--- config.mk ---
export PLATFORM = ihp-sg13g2
export DESIGN_NAME = router_ingress_queue
export DESIGN_NICKNAME = d
export VERILOG_FILES = /design/src/rtl/router_pkg.sv /design/src/rtl/sync_fifo.sv /design/src/rtl/router_ingress_queue.sv
export SDC_FILE = /design/constraint.sdc
export NUM_CORES = 1
export LEC_CHECK = 0
export BUFFER_PORTS_ARGS = -buffer_cell sg13g2_buf_2
export CORE_MARGIN = 20
export CORE_UTILIZATION = 25
export CTS_BUF_LIST = sg13g2_buf_4 sg13g2_buf_8
export DETAILED_ROUTE_END_ITERATION = 16
export PLACE_DENSITY_LB_ADDON = 0.25
export SLEW_MARGIN = 20
export SYNTH_ARGS = -nofsm -noshare
export SYNTH_HDL_FRONTEND = slang
export SYNTH_SLANG_ARGS = --single-unit
--- constraint.sdc ---
create_clock -name clk -period 1.5 [get_ports clk]
set_clock_uncertainty 0.05 [all_clocks]
set_input_delay 0.15 -clock clk [delete_from_list [all_inputs] [get_ports clk]]
set_output_delay 0.15 -clock clk [all_outputs]
set_load 0.02 [all_outputs]
--- src/rtl/router_pkg.sv ---
// Shared router definitions: port count, address width and the queued entry layout.
package router_pkg;

    localparam int unsigned ADDR_W       = 2;
    localparam int unsigned NUM_PORTS    = 4;
    localparam int unsigned ROUTE_DATA_W = 32;

    // One queued word together with its destination port.
    typedef struct packed {
        logic [ADDR_W-1:0]       addr;
        logic [ROUTE_DATA_W-1:0] data;
    } route_entry_t;

endpackage

--- src/rtl/sync_fifo.sv ---
// Single-clock FIFO: storage array, wrapping pointers, occupancy and full/empty flags.
module sync_fifo #(
    parameter int unsigned WIDTH = 34,
    parameter int unsigned DEPTH = 4,
    localparam int unsigned PTR_W = $clog2(DEPTH),
    localparam int unsigned CNT_W = $clog2(DEPTH) + 1
) (
    input  logic             clk,
    input  logic             resetn,
    input  logic             i_push,
    input  logic             i_pop,
    input  logic [WIDTH-1:0] i_wdata,
    output logic [WIDTH-1:0] o_rdata,
    output logic [CNT_W-1:0] o_count,
    output logic             o_full,
    output logic             o_empty
);

    logic [WIDTH-1:0] r_mem [DEPTH];
    logic [PTR_W-1:0] r_wptr;
    logic [PTR_W-1:0] r_rptr;
    logic [CNT_W-1:0] r_count;
    logic             w_push;
    logic             w_pop;

    // Guard against overflow/underflow regardless of what the caller requests.
    always_comb begin
        o_full  = (r_count == CNT_W'(DEPTH));
        o_empty = (r_count == '0);
        w_push  = i_push & ~o_full;
        w_pop   = i_pop & ~o_empty;
        o_rdata = r_mem[r_rptr];
        o_count = r_count;
    end

    // Storage write; contents need no reset.
    always_ff @(posedge clk) begin
        if (w_push) begin
            r_mem[r_wptr] <= i_wdata;
        end
    end

    // Pointers wrap naturally because DEPTH is a power of two.
    always_ff @(posedge clk or negedge resetn) begin
        if (!resetn) begin
            r_wptr  <= '0;
            r_rptr  <= '0;
            r_count <= '0;
        end else begin
            if (w_push) r_wptr <= r_wptr + PTR_W'(1);
            if (w_pop)  r_rptr <= r_rptr + PTR_W'(1);
            unique case ({w_push, w_pop})
                2'b10:   r_count <= r_count + CNT_W'(1);
                2'b01:   r_count <= r_count - CNT_W'(1);
                default: r_count <= r_count;
            endcase
        end
    end

endmodule

--- src/rtl/router_ingress_queue.sv ---
// Ingress buffer ahead of the router: queues addressed words and replays them through
// a zeroing output register, one word per unstalled cycle.
module router_ingress_queue
    import router_pkg::*;
#(
    parameter int unsigned DATA_WIDTH = 32,
    parameter int unsigned DEPTH      = 4,
    localparam int unsigned CNT_W     = $clog2(DEPTH) + 1
) (
    input  logic                  clk,
    input  logic                  resetn,
    input  logic                  in_valid,
    output logic                  in_ready,
    input  logic [DATA_WIDTH-1:0] in_data,
    input  logic [ADDR_W-1:0]     in_addr,
    input  logic                  out_stall,
    output logic [DATA_WIDTH-1:0] din,
    output logic                  din_en,
    output logic [ADDR_W-1:0]     addr,
    output logic [CNT_W-1:0]      count
);

    localparam int unsigned ENTRY_W = ADDR_W + DATA_WIDTH;

    logic [ENTRY_W-1:0]    w_head;
    logic                  w_full;
    logic                  w_empty;
    logic                  w_push;
    logic                  w_pop;
    logic [DATA_WIDTH-1:0] r_din;
    logic [ADDR_W-1:0]     r_addr;
    logic                  r_din_en;

    // Handshake and pop decisions depend only on current occupancy and the stall input.
    always_comb begin
        in_ready = ~w_full;
        w_push   = in_valid & ~w_full;
        w_pop    = ~w_empty & ~out_stall;
    end

    sync_fifo #(
        .WIDTH (ENTRY_W),
        .DEPTH (DEPTH)
    ) u_fifo (
        .clk     (clk),
        .resetn  (resetn),
        .i_push  (w_push),
        .i_pop   (w_pop),
        .i_wdata ({in_addr, in_data}),
        .o_rdata (w_head),
        .o_count (count),
        .o_full  (w_full),
        .o_empty (w_empty)
    );

    // Output stage: present the head word on a pop, otherwise drive all zeros.
    always_ff @(posedge clk or negedge resetn) begin
        if (!resetn) begin
            r_din    <= '0;
            r_addr   <= '0;
            r_din_en <= 1'b0;
        end else if (w_pop) begin
            r_din    <= w_head[DATA_WIDTH-1:0];
            r_addr   <= w_head[ENTRY_W-1:DATA_WIDTH];
            r_din_en <= 1'b1;
        end else begin
            r_din    <= '0;
            r_addr   <= '0;
            r_din_en <= 1'b0;
        end
    end

    assign din    = r_din;
    assign addr   = r_addr;
    assign din_en = r_din_en;

endmodule
Word level (Yosys, flattened, before mapping)
Memory sizes are Yosys's and may differ from the RTL's.
Index checks and enable logic that the tools add are counted.
{"block": "word_totals", "register_bits": 42, "wordCells": 29, "mem_bits_rw": 136, "n_memories": 1}
{"memory": "u_fifo.r_mem", "depth": 4, "width": 34, "rd": 1, "rd_ports_with_merged_regs": 0, "write_ports": 1, "line": "sync_fifo.sv:19", "text": "logic [WIDTH-1:0] r_mem [DEPTH];"}
{"block": "classes", "bitwise_logic": 7, "n_mux": 6, "addsub": 4, "n_reduce_logical": 2, "n_eq_ne": 3}
{"cell": "$mux W32", "count": 1}
{"cell": "$pmux W3 S2", "count": 1}
{"cell": "$add A2 B1 Y2 const B", "count": 2}
{"cell": "$and A1 B1 Y1", "count": 4}
{"cell": "$add A3 B1 Y3 const B", "count": 1}
{"cell": "$eq A3 B3 Y1 const B", "count": 1}
{"cell": "$logic_not A3 Y1", "count": 1}
{"cell": "$mux W1", "count": 3}
{"cell": "$not A1 Y1", "count": 3}
{"cell": "$sub A3 B1 Y3 const B", "count": 1}
{"cell": "$eq A2 B1 Y1 const B", "count": 1}
{"cell": "$eq A2 B2 Y1 const B", "count": 1}
{"cell": "$mux W2", "count": 1}
{"cell": "$reduce_bool A2 Y1", "count": 1}

Logic depth before layout (Yosys ltp)
Gate-level depths: netlist of the first run.
{"block": "logic_depth", "word_depth": 6, "depth_mapped": 7, "mapped_depth_nobuf": 4}

By module
From an unflattened synthesis of the first run, not the netlist that was laid out.
{"block": "unflattened", "hier_cells": 457, "area_unflattened_um2": 14065.2}
{"module": "sync_fifo", "instances": 1, "seq_area_each_um2": 7005.4, "cells_each": 382, "area_per_inst_um2": 11946.0}
{"module": "router_ingress_queue", "instances": 1, "seq_area_each_um2": 1714.6, "cells_each": 75, "area_per_inst_um2": 2119.2}

Worst setup path after synthesis of the first run
No wires, ideal clock.
{"block": "synth_timing", "kind": "register to register", "start": "register u_fifo.r_count[1] (netlist: u_fifo.o_count[1])", "end": "memory u_fifo.r_mem[3][10]", "path_buffers": 2, "setup_time_ns": 0.122, "path_stages_with_launch": 7, "arrival_ns": 0.983, "period_less_slack_ns": 1.154, "slack_ns": 0.346, "path_cell_list": "dfrbpq_1 > nor2_2 > nand2_2 > and4_2 > buf_16 > buf_16 > mux2_1"}
{"block": "synth_via", "elab_chain_cells": 6}
{"item": "start, declared", "line": "sync_fifo.sv:22", "text": "logic [CNT_W-1:0] r_count;"}
{"item": "start signal, assigned", "line": "sync_fifo.sv:53", "text": "2'b10: r_count <= r_count + CNT_W'(1);"}
{"item": "start signal, assigned", "line": "sync_fifo.sv:54", "text": "2'b01: r_count <= r_count - CNT_W'(1);"}
{"item": "start signal, assigned", "line": "sync_fifo.sv:55", "text": "default: r_count <= r_count;"}
{"item": "$eq A3 B3 Y1 (*)", "line": "sync_fifo.sv:28", "text": "o_full = (r_count == CNT_W'(DEPTH));"}
{"item": "$not A1 Y1 (*)"}
{"item": "named net in_ready", "line": "router_ingress_queue.sv:13", "text": "output logic in_ready,"}
{"item": "$and A1 B1 Y1", "line": "router_ingress_queue.sv:37", "text": "w_push = in_valid & ~w_full;"}
{"item": "$and A1 B1 Y1 (*)", "line": "sync_fifo.sv:30", "text": "w_push = i_push & ~o_full;"}
{"item": "$mux W1 (*)", "line": "sync_fifo.sv:38", "text": "if (w_push) begin"}
{"item": "$mux W1 (implied by the code) (*)", "line": "sync_fifo.sv:39", "text": "r_mem[r_wptr] <= i_wdata;"}
{"item": "end, declared", "line": "sync_fifo.sv:19"}
The timed path passes the listed nets; every way through them passes the cells marked *.

Final worst setup path of the first run
{"block": "layout_timing", "start": "register u_fifo.r_count[0] (netlist: u_fifo.o_count[0])", "end": "memory u_fifo.r_mem[2][8]"}
{"block": "layout_via", "elab_chain_cells": 6}
{"item": "$eq A3 B3 Y1 (*)", "line": "sync_fifo.sv:28"}
{"item": "$not A1 Y1 (*)", "line": "sync_fifo.sv:30, router_ingress_queue.sv:37"}
{"item": "$and A1 B1 Y1", "line": "router_ingress_queue.sv:37"}
{"item": "$and A1 B1 Y1 (*)", "line": "sync_fifo.sv:30"}
{"item": "$mux W1 (*)", "line": "sync_fifo.sv:38"}
{"item": "$mux W1 (implied by the code) (*)", "line": "sync_fifo.sv:39"}
Every way passes the cells marked *; elsewhere a longest branch is shown, timed or not.

==> out/metrics.cfg, run 1 <==
[synth]
syn_area_sq_um=13900
ys_warn_count=1
synth.distinct_cells=28
synth.yosys.seq_area_share_pct=62.5
synth-main-ff-cell=dfrbpq_1
synth.avg_cell_area_sq_um=30.6
ys_ff_latch=178
syn_inst=455

[cts]
htreeDepth=5
clk_pin_slew_ps=30
post_cts_resize_count=0
numCtsBuffers=49
cts_setup_buffers=0
worstSkewPairLatency_ps=300
clk_path_buf_depth=3
cts_root_buffer=buf_8
cts_tree=built
hold_buffers=21
clock_sinks=178

[detailed_routing]
highest_layer=Metal4
viasPerCell=5.40
first_pass_iters=4
drtIter0Drc=105
wl_microns=23800
dr_wl_metal3_microns=11800
ant_nets=0
wl_metal4_microns=48
dr_total_vias=4187
route.detailed.drc=0
wl_metal2_microns=12000
wl_per_cell_microns=30.7

[worst_setup_path]
critPathSlowestCell=and2_1
setup.worst_path.start_class=flip-flop
reg2reg_depth=5
cp-end-kind=flip-flop
r2r_slack_ps=200
cp.required_ps=1630
crit_type=reg2reg
regToRegEndpoint=u_fifo.r_mem[2][8]
cp.arrival_ps=1430
crit_path_cell_trace=nor2_2 -> a21oi_1 -> and2_1 -> buf_2 -> mux2_1
r2r-start=u_fifo.o_count[0]
crit_fanout=7
max_stage_delay_ps=260

[layout]
nNetsFinal=802
syn_to_final_growth_pct=22.1
drive_above_1_share_pct=20.9
fillerInstances=3493
layout_commonest_cell=dfrbpq_1
final_util_pct=31.3
final_cell_mix=178 x dfrbpq_1, 136 x tiehi, 128 x mux2_1, 94 x buf_2, 52 x buf_8
antenna_cells=0

[grt]
gr-total-overflow=0
gr-usage-all-layers_pct=4.20
grt_antenna_before_repair=0
grt_pass1_wl_microns=35900
grt_pass1_vias=4789
grt_max_degree=17

[timing]
hold_viol=0
maxSlewHeadroom_pct=89.0
drv_fanout=1
slew_violations=0
fin_crit_sh_pct=86.9
max_freq_ghz=0.767
rsz0062_at_grt=no
finalSetupTns_ps=0
setup_viol=0
tightest_slew_ps=275
period_needed_ps=1300

[floorplanning]
die_w_microns=276
rows=61
dieArea_sq_um=76300
fp.dieH_microns=276
io_pins=77
start_util_pct=25.7
core_area_sq_um=54300
tap_cells=0

[hold_path]
holdCritStartpoint=in_data[31]
min_to=u_fifo.r_mem[3][31]
hold_class=in2reg
worstHoldPathCells=2

[flow_run]
cap_violations=0

[placement]
dp_hpwl_microns=17800
gp_congestion=0.486
port_buffers=76

[power_and_ir_drop]
power.switching_uw=3780
p_comb_share_pct=24.5
clockPowerShare_pct=20.6
switching_share_pct=20.3
p_int_uw=14800
seq_power_share_pct=54.9
p_per_area_nw_per_um2=1090
peakVddDrop_v=0.0226
p_leak_uw=2.44

[status]
status=finished with violations
violations=max-fanout violations

==> flip-flops by register name, indices dropped and copies added (netlist names) <==
signal,cells
u_fifo.r_mem,136
din,32
u_fifo.r_wptr,2
u_fifo.o_count,3
u_fifo.r_rptr,2
addr,2
din_en,1
==> power groups by stage <==
stage	Combinational (uW)	Sequential (uW)	Clock [uW]
final	4550	10200	3830
after global routing	4960	10400	4130
after global placement	4600	10300	0
after floorplan	3730	10200	0
after CTS	4670	10300	3910
after detailed placement	4610	10300	0
==> worst max-delay path, delay by kind of cell, from the launching register on <==
kind                   cells  cell delay [ps]
DFF                        1              250
muxes                      1              190
AOI/OAI and AO/OA          1              100
buffers and inverters      1              220
and+or+nand+nor            2              350
==> worst max path at each step <==
stage / from / endpoint / slack, ps / cells past startpoint
after floorplan: u_fifo.o_count[1] / u_fifo.r_mem[3][10] / 350 / 6
after global placement: u_fifo.o_count[0] / u_fifo.r_mem[2][8] / 190 / 5
after detailed placement: u_fifo.o_count[1] / u_fifo.r_mem[2][5] / 180 / 5
after CTS: u_fifo.o_count[0] / u_fifo.r_mem[2][26] / 160 / 5
after global routing: u_fifo.o_count[0] / u_fifo.r_mem[2][26] / 80 / 5
final: u_fifo.o_count[0] / u_fifo.r_mem[2][8] / 200 / 5
==> cell usage after synthesis, types with 3 or more instances <==
| master | count | share of area (%) |
|---|---|---|
| nor2_1 | 3 | 0.16 |
| mux2_2 | 8 | 1.1 |
| and2_1 | 36 | 2.3 |
| nand2_1 | 5 | 0.26 |
| nand3_1 | 3 | 0.20 |
| buf_2 | 5 | 0.33 |
| inv_1 | 4 | 0.16 |
| xnor2_1 | 3 | 0.31 |
| mux2_1 | 128 | 17 |
| mux4_1 | 34 | 9.3 |
| buf_8 | 10 | 1.7 |
| nand2b_1 | 3 | 0.20 |
| buf_16 | 8 | 2.6 |
| a21oi_1 | 5 | 0.33 |
| buf_1 | 4 | 0.21 |
| buf_4 | 4 | 0.42 |
| dfrbpq_1 | 178 | 63 |
==> layout make-up <==
class                   instances  area [sq um]  share of cell area [%]
inverters                       4          21.8                   0.128
clock inverters                14          76.2                   0.448
multi-input cells             241          4460                    26.2
clock buffers                  49          1160                    6.79
repair buffers                154          1600                    9.41
tie cells                     136           987                    5.80
flip-flops and latches        178          8720                    51.2
==> cells by family after synthesis <==
family | count (synthesis) | synth area share [%]
xor gates and xnor gates | 5 | 0.520
and+or+nand+nor | 57 | 3.76
other | 1 | 0.0520
AOI/OAI and AO/OA | 9 | 0.637
DFF | 178 | 62.5
muxes | 170 | 27.1
buffers and inverters | 35 | 5.40
==> metal layers <==
layer | vias up | global-route usage, %
Metal1 | 2313 | -
Metal2 | 1865 | 9.24
Metal3 | 9 | 7.69
Metal4 | 0 | 0
Metal5 | - | 0
==> per-stage QoR <==
| stage | area, sq um | power [uW] | instances | hold slack, ps | setup WS [ps] |
|---|---|---|---|---|---|
| after floorplan | 14900 | 13900 | 590 | 197 | 346 |
| after global placement | 15400 | 14900 | 687 | 258 | 186 |
| after detailed placement | 15400 | 14900 | 687 | 250 | 177 |
| after CTS | 16900 | 18800 | 771 | 0.858 | 165 |
| after global routing | 17000 | 19500 | 776 | 0.355 | 80.0 |
| final | 17000 | 18600 | 776 | 19.8 | 196 |
Power figures use the tool's default switching activity.
==> run 2: changes to the inputs <==
==> constraint.sdc (replaced) <==
create_clock -name clk -period 1.16 [get_ports clk]
set_clock_uncertainty 0.05 [all_clocks]
set_input_delay 0.116 -clock clk [delete_from_list [all_inputs] [get_ports clk]]
set_output_delay 0.116 -clock clk [all_outputs]
set_load 0.02 [all_outputs]
==> run 2 against run 1 <==
Utilization grew 1.2 points. Count of clock-buffer cells in the layout is the same. The run still ends with max-fanout violations unresolved. Register-to-register slack lost 120 ps. Critical path depth grew 1. Total power grew 32%. Highest routed layer unchanged. Routed wire length grew 1.1%. Fmax grew 21%. Sequential cell count is the same. Worst setup slack lost 120 ps. Via count grew 1.2%.
==> out/metrics.cfg, run 2 (same netlist as run 1, synthesis figures left out) <==
[cts]
clock_sinks=178  ; unchanged
numCtsBuffers=49  ; unchanged
clk_pin_slew_ps=30  ; about the same
htreeDepth=5  ; unchanged
clk_path_buf_depth=3  ; unchanged
cts_root_buffer=buf_8  ; unchanged
worstSkewPairLatency_ps=300  ; about the same
cts_tree=built  ; unchanged

[detailed_routing]
wl_metal4_microns=13  ; was 48 microns
wl_metal2_microns=12200  ; was 12000 microns
viasPerCell=5.32  ; was 5.40
first_pass_iters=4  ; unchanged
dr_total_vias=4238  ; was 4187
wl_per_cell_microns=30.2  ; was 30.7 microns
drtIter0Drc=104  ; was 105
route.detailed.drc=0  ; unchanged
wl_microns=24100  ; was 23800 microns
highest_layer=Metal4  ; unchanged
ant_nets=0  ; unchanged
dr_wl_metal3_microns=11900  ; was 11800 microns

[floorplanning]
die_w_microns=276  ; unchanged
rows=61  ; unchanged
tap_cells=0  ; unchanged
start_util_pct=25.7  ; unchanged
core_area_sq_um=54300  ; unchanged
fp.dieH_microns=276  ; unchanged
dieArea_sq_um=76300  ; unchanged
io_pins=77  ; unchanged

[layout]
syn_to_final_growth_pct=26.7  ; was 22.1%
fillerInstances=3429  ; was 3493
drive_above_1_share_pct=22.6  ; was 20.9%
layout_commonest_cell=dfrbpq_1  ; unchanged
multi_input_area_sq_um=4470  ; was 4460 sq um
seqCellArea_sq_um=8720  ; unchanged
final_cell_mix=178 x dfrbpq_1, 136 x tiehi, 128 x mux2_1, 84 x buf_2, 74 x buf_8  ; was 178 x dfrbpq_1, 136 x tiehi, 128 x mux2_1, 94 x buf_2, 52 x buf_8
largest_register=u_fifo.r_mem  ; unchanged
final_util_pct=32.5  ; was 31.3%
largest_reg_flops=136  ; unchanged
nNetsFinal=823  ; was 802
antenna_cells=0  ; unchanged
final_cell_area_sq_um=17700  ; was 17000 sq um

[hold_path]
hold_class=in2async  ; was in2reg

[power_and_ir_drop]
p_per_area_nw_per_um2=1390  ; was 1090 nW/um^2
p_leak_uw=2.42  ; was 2.44 uW
peakVddDrop_v=0.0128  ; was 0.0226 V
power_uw=24600  ; was 18600 uW

[status]
status=finished with violations  ; unchanged
violations=max-fanout violations  ; unchanged

[worst_setup_path]
cp-end-kind=flip-flop  ; unchanged
cp.required_ps=1290  ; was 1630 ps
r2r-start=u_fifo.o_count[1]  ; was u_fifo.o_count[0]
reg2reg_depth=6  ; was 5
crit_type=reg2reg  ; unchanged
critPathTopFamily=simple AND/OR/NAND/NOR gates  ; unchanged
startpoint=u_fifo.o_count[1]  ; was u_fifo.o_count[0]
max_stage_delay_ps=220  ; was 260 ps
crit_path_cell_trace=nor2_2 -> nand2_2 -> and4_2 -> buf_8 -> buf_8 -> mux2_2  ; was nor2_2 -> a21oi_1 -> and2_1 -> buf_2 -> mux2_1
critPathBufInv=2  ; was 1
setup.worst_path.start_class=flip-flop  ; unchanged
crit_fanout=8  ; was 7
cp.arrival_ps=1220  ; was 1430 ps
critPathSlowestCell=and4_2  ; was and2_1
regToRegEndpoint=u_fifo.r_mem[3][2]  ; was u_fifo.r_mem[2][8]
r2r_slack_ps=80  ; was 200 ps
crit_top_cell=buf_8

[timing]
slew_violations=0  ; unchanged
hold_viol=0  ; unchanged
drv_fanout=1  ; unchanged
fin_ws_ps=78.3  ; was 196 ps
period_needed_ps=1080  ; was 1300 ps
finalSetupTns_ps=0  ; unchanged
maxSlewHeadroom_pct=90.3  ; was 89.0%
rsz0062_at_grt=no  ; unchanged
fin_crit_sh_pct=93.3  ; was 86.9%
tightest_slew_ps=243  ; was 275 ps
max_freq_ghz=0.924  ; was 0.767 GHz
setup_viol=0  ; unchanged

[grt]
grt_pass1_wl_microns=36900  ; was 35900 microns
grt_antenna_before_repair=0  ; unchanged
grt_max_degree=17  ; unchanged
gr-usage-all-layers_pct=4.29  ; was 4.20%
gr-total-overflow=0  ; unchanged
grt_pass1_vias=4970  ; was 4789

[placement]
dp_hpwl_microns=17800  ; about the same
pre_cts_slack_ps=-13.7  ; was 177 ps
placed_area_sq_um=15800  ; was 15400 sq um
gp_congestion=0.486  ; about the same
port_buffers=76  ; unchanged

[flow_run]
cap_violations=0  ; unchanged

[run 2: through the flow]
stage                     instances  hold WS, ps
final                           797         54.7
after global routing            797         44.8
after global placement          697          235
after floorplan                 590          163
after detailed placement        697          238
after CTS                       797         55.7
[run 2: area by class of cell]
class / instances / share of cell area, %
clock buffer: 49 / 6.54
clock inverter: 14 / 0.431
inverter: 4 / 0.123
multi-input combinational: 241 / 25.3
sequential: 178 / 49.4
tie: 136 / 5.59
timing repair buffer: 175 / 12.7
[run 2: routing by layer]
metal / vias to the layer above / global-route usage (%)
Metal1: 2364 / -
Metal5: - / 0
Metal4: 0 / 0
Metal3: 6 / 7.82
Metal2: 1868 / 9.47
[run 2: worst max-delay path by stage]
stage                           to  slack (ps)  cells after the start
6_report        u_fifo.r_mem[3][2]          80                      6
5_1_grt                    din[17]           7                      6
4_1_cts         u_fifo.r_mem[2][6]          40                      6
3_5_place_dp   u_fifo.r_mem[1][33]         -10                      5
3_3_place_gp   u_fifo.r_mem[1][33]          10                      5
2_1_floorplan  u_fifo.r_mem[3][10]           6                      6
[run 2: power breakdown]
| group | switching, uW | internal, uW | total, uW |
|---|---|---|---|
| Sequential | 888 | 12300 | 13200 |
| Clock | 1850 | 3130 | 4980 |
| Combinational | 2250 | 4200 | 6460 |
[run 2: timing repair]
| action | 4_1_cts | 5_1_grt |
|---|---|---|
| endpoints found under the hold margin | 136 | 0 |
| pin swaps | 1 | 0 |
| resized for setup | 0 | 4 |
| hold buffers | 35 | 0 |
| endpoints found under the setup margin | 6 | 20 |
| setup buffers | 2 | 0 |
| cloned | 0 | 0 |
==> run 3: changes to the inputs <==
--- a/config.mk
+++ b/config.mk
@@ -11,6 +11,7 @@
 export CTS_BUF_LIST = sg13g2_buf_4 sg13g2_buf_8
 export DETAILED_ROUTE_END_ITERATION = 16
 export PLACE_DENSITY_LB_ADDON = 0.25
+export RECOVER_POWER = 50
 export SLEW_MARGIN = 20
 export SYNTH_ARGS = -nofsm -noshare
 export SYNTH_HDL_FRONTEND = slang
==> run 3 against run 2 <==
The flow still finishes with violations (max-fanout violations). Fmax shrank 1.5%. Combinational power down 2%. Critical path depth is the same. Via count is 0.50% lower. Critical endpoint unchanged. Largest power group unchanged.
==> out/metrics.cfg, run 3 (same netlist as run 1, synthesis figures left out) <==
[timing]
max_freq_ghz=0.911  ; was 0.924 GHz
rsz0062_at_grt=no  ; unchanged
whs_ps=133  ; was 54.7 ps
fin_ws_ps=61.8  ; was 78.3 ps
hold_viol=0  ; unchanged
setup_viol=0  ; unchanged
finalSetupTns_ps=0  ; unchanged
slew_violations=0  ; unchanged
fin_crit_sh_pct=94.7  ; was 93.3%
drv_fanout=1  ; unchanged
maxSlewHeadroom_pct=90.1  ; was 90.3%
tightest_slew_ps=247  ; was 243 ps
period_needed_ps=1100  ; was 1080 ps

[cts]
cts_tree=built  ; unchanged
clk_path_buf_depth=3  ; unchanged
worstSkewPairLatency_ps=300  ; about the same
htreeDepth=5  ; unchanged
numCtsBuffers=49  ; unchanged
clk_pin_slew_ps=30  ; about the same
cts_root_buffer=buf_8  ; unchanged
clock_sinks=178  ; unchanged

[layout]
nNetsFinal=823  ; unchanged
largest_register=u_fifo.r_mem  ; unchanged
syn_to_final_growth_pct=25.7  ; was 26.7%
largest_reg_flops=136  ; unchanged
final_cell_mix=178 x dfrbpq_1, 136 x tiehi, 128 x mux2_1, 72 x buf_8, 64 x buf_1  ; was 178 x dfrbpq_1, 136 x tiehi, 128 x mux2_1, 84 x buf_2, 74 x buf_8
antenna_cells=0  ; unchanged
fillerInstances=3452  ; was 3429
drive_above_1_share_pct=17.3  ; was 22.6%
layout_commonest_cell=dfrbpq_1  ; unchanged

[detailed_routing]
wl_metal4_microns=5  ; was 13 microns
wl_per_cell_microns=30.2  ; about the same
route.detailed.drc=0  ; unchanged
drtIter0Drc=101  ; was 104
ant_nets=0  ; unchanged
viasPerCell=5.29  ; was 5.32
dr_wl_metal3_microns=11900  ; about the same
wl_microns=24100  ; about the same
dr_total_vias=4217  ; was 4238
first_pass_iters=4  ; unchanged
highest_layer=Metal4  ; unchanged
wl_metal2_microns=12200  ; about the same

[worst_setup_path]
r2r_slack_ps=60  ; was 80 ps
cp.required_ps=1290  ; about the same
reg2reg_depth=6  ; unchanged
cp.arrival_ps=1230  ; was 1220 ps
crit_fanout=8  ; unchanged
setup.worst_path.start_class=flip-flop  ; unchanged
cp-end-kind=flip-flop  ; unchanged
r2r-start=u_fifo.o_count[1]  ; unchanged
regToRegEndpoint=u_fifo.r_mem[3][2]  ; unchanged
crit_type=reg2reg  ; unchanged

[grt]
grt_pass1_wl_microns=36900  ; unchanged
grt_antenna_before_repair=0  ; unchanged
gr-usage-all-layers_pct=4.29  ; unchanged
grt_pass1_vias=4970  ; unchanged
grt_max_degree=17  ; unchanged
gr-total-overflow=0  ; unchanged

[power_and_ir_drop]
p_int_uw=19500  ; was 19600 uW
switching_share_pct=20.3  ; about the same
p_leak_uw=2.42  ; about the same
p_per_area_nw_per_um2=1390  ; about the same
power_uw=24400  ; was 24600 uW
seq_power_share_pct=53.8  ; was 53.5%
p_comb_share_pct=25.8  ; was 26.3%
power.switching_uw=4950  ; was 4990 uW
clockPowerShare_pct=20.4  ; was 20.2%
peakVddDrop_v=0.0128  ; about the same

[hold_path]
hold_class=in2reg  ; was in2async
min_to=u_fifo.r_wptr[0]
holdCritStartpoint=in_valid
worstHoldPathCells=4

[floorplanning]
die_w_microns=276  ; unchanged
io_pins=77  ; unchanged
start_util_pct=25.7  ; unchanged
rows=61  ; unchanged
fp.dieH_microns=276  ; unchanged
dieArea_sq_um=76300  ; unchanged
tap_cells=0  ; unchanged
core_area_sq_um=54300  ; unchanged

[status]
status=finished with violations  ; unchanged
violations=max-fanout violations  ; unchanged

[flow_run]
cap_violations=0  ; unchanged

[placement]
gp_congestion=0.486  ; unchanged
dp_hpwl_microns=17800  ; unchanged
pre_cts_slack_ps=-13.7  ; unchanged
port_buffers=76  ; unchanged

-- run 3: changes by cell type in the layout (fill, tap and decap cells not counted) --
cell / before / now
buf_16: 1 / 0
nand2_2: 1 / 0
buf_1: 23 / 64
nand2_1: 5 / 6
buf_2: 84 / 46
buf_8: 74 / 72
-- run 3: power by group through the flow --
stage	logic, uW	clock network (uW)	registers [uW]
after detailed placement	6470	0	13300
after global routing	6870	5350	13400
after floorplan	4830	0	13100
after global placement	6440	0	13300
final	6300	4980	13100
after CTS	6610	5090	13200
-- run 3: stage by stage --
step	area, sq um	cells	utilization [%]
2_1_floorplan	14900	590	-
3_3_place_gp	15800	697	29.1
3_5_place_dp	15800	697	29.1
4_1_cts	17700	797	32.5
5_1_grt	17500	797	32.2
6_report	17500	797	32.2
-- run 3: per-layer routing --
layer	vias up	global-route usage, %
Metal1	2361	-
Metal2	1852	9.47
Metal3	4	7.82
Metal4	0	0
Metal5	-	0
-- run 3: worst max-delay path, cell delays in order, from the launching register on --
cell	delay [ps]
dfrbpq_1	190
nor2_2	60
nand2_1	60
and4_2	230
buf_8	110
buf_8	100
mux2_2	170
-- run 3: how the worst max path moves through the flow --
stage / start / to / depth (start not counted)
after floorplan: u_fifo.o_count[1] / u_fifo.r_mem[3][10] / 6
after global placement: u_fifo.o_count[1] / u_fifo.r_mem[1][33] / 5
after detailed placement: u_fifo.o_count[1] / u_fifo.r_mem[1][33] / 5
after CTS: u_fifo.o_count[1] / u_fifo.r_mem[2][6] / 6
after global routing: u_fifo.o_count[1] / in_ready / 4
final: u_fifo.o_count[1] / u_fifo.r_mem[3][2] / 6
-- run 3: area by class of cell --
type,count,area [sq um],area share (%)
tie,136,987,5.63
inverter,4,21.8,0.124
clock buffer,49,1160,6.60
clock inverter,14,76.2,0.435
sequential,178,8720,49.8
timing repair buffer,175,2100,12.0
multi-input combinational,241,4460,25.5
-- run 3: repair_timing --
| item | CTS | global route |
|---|---|---|
| hold buffers | 35 | 0 |
| gates resized for setup | 0 | 4 |
| hold endpoints to repair | 136 | 0 |
| endpoints found under the setup margin | 6 | 20 |
| cloned | 0 | 0 |
| setup buffers | 2 | 0 |
| pin swaps | 1 | 0 |
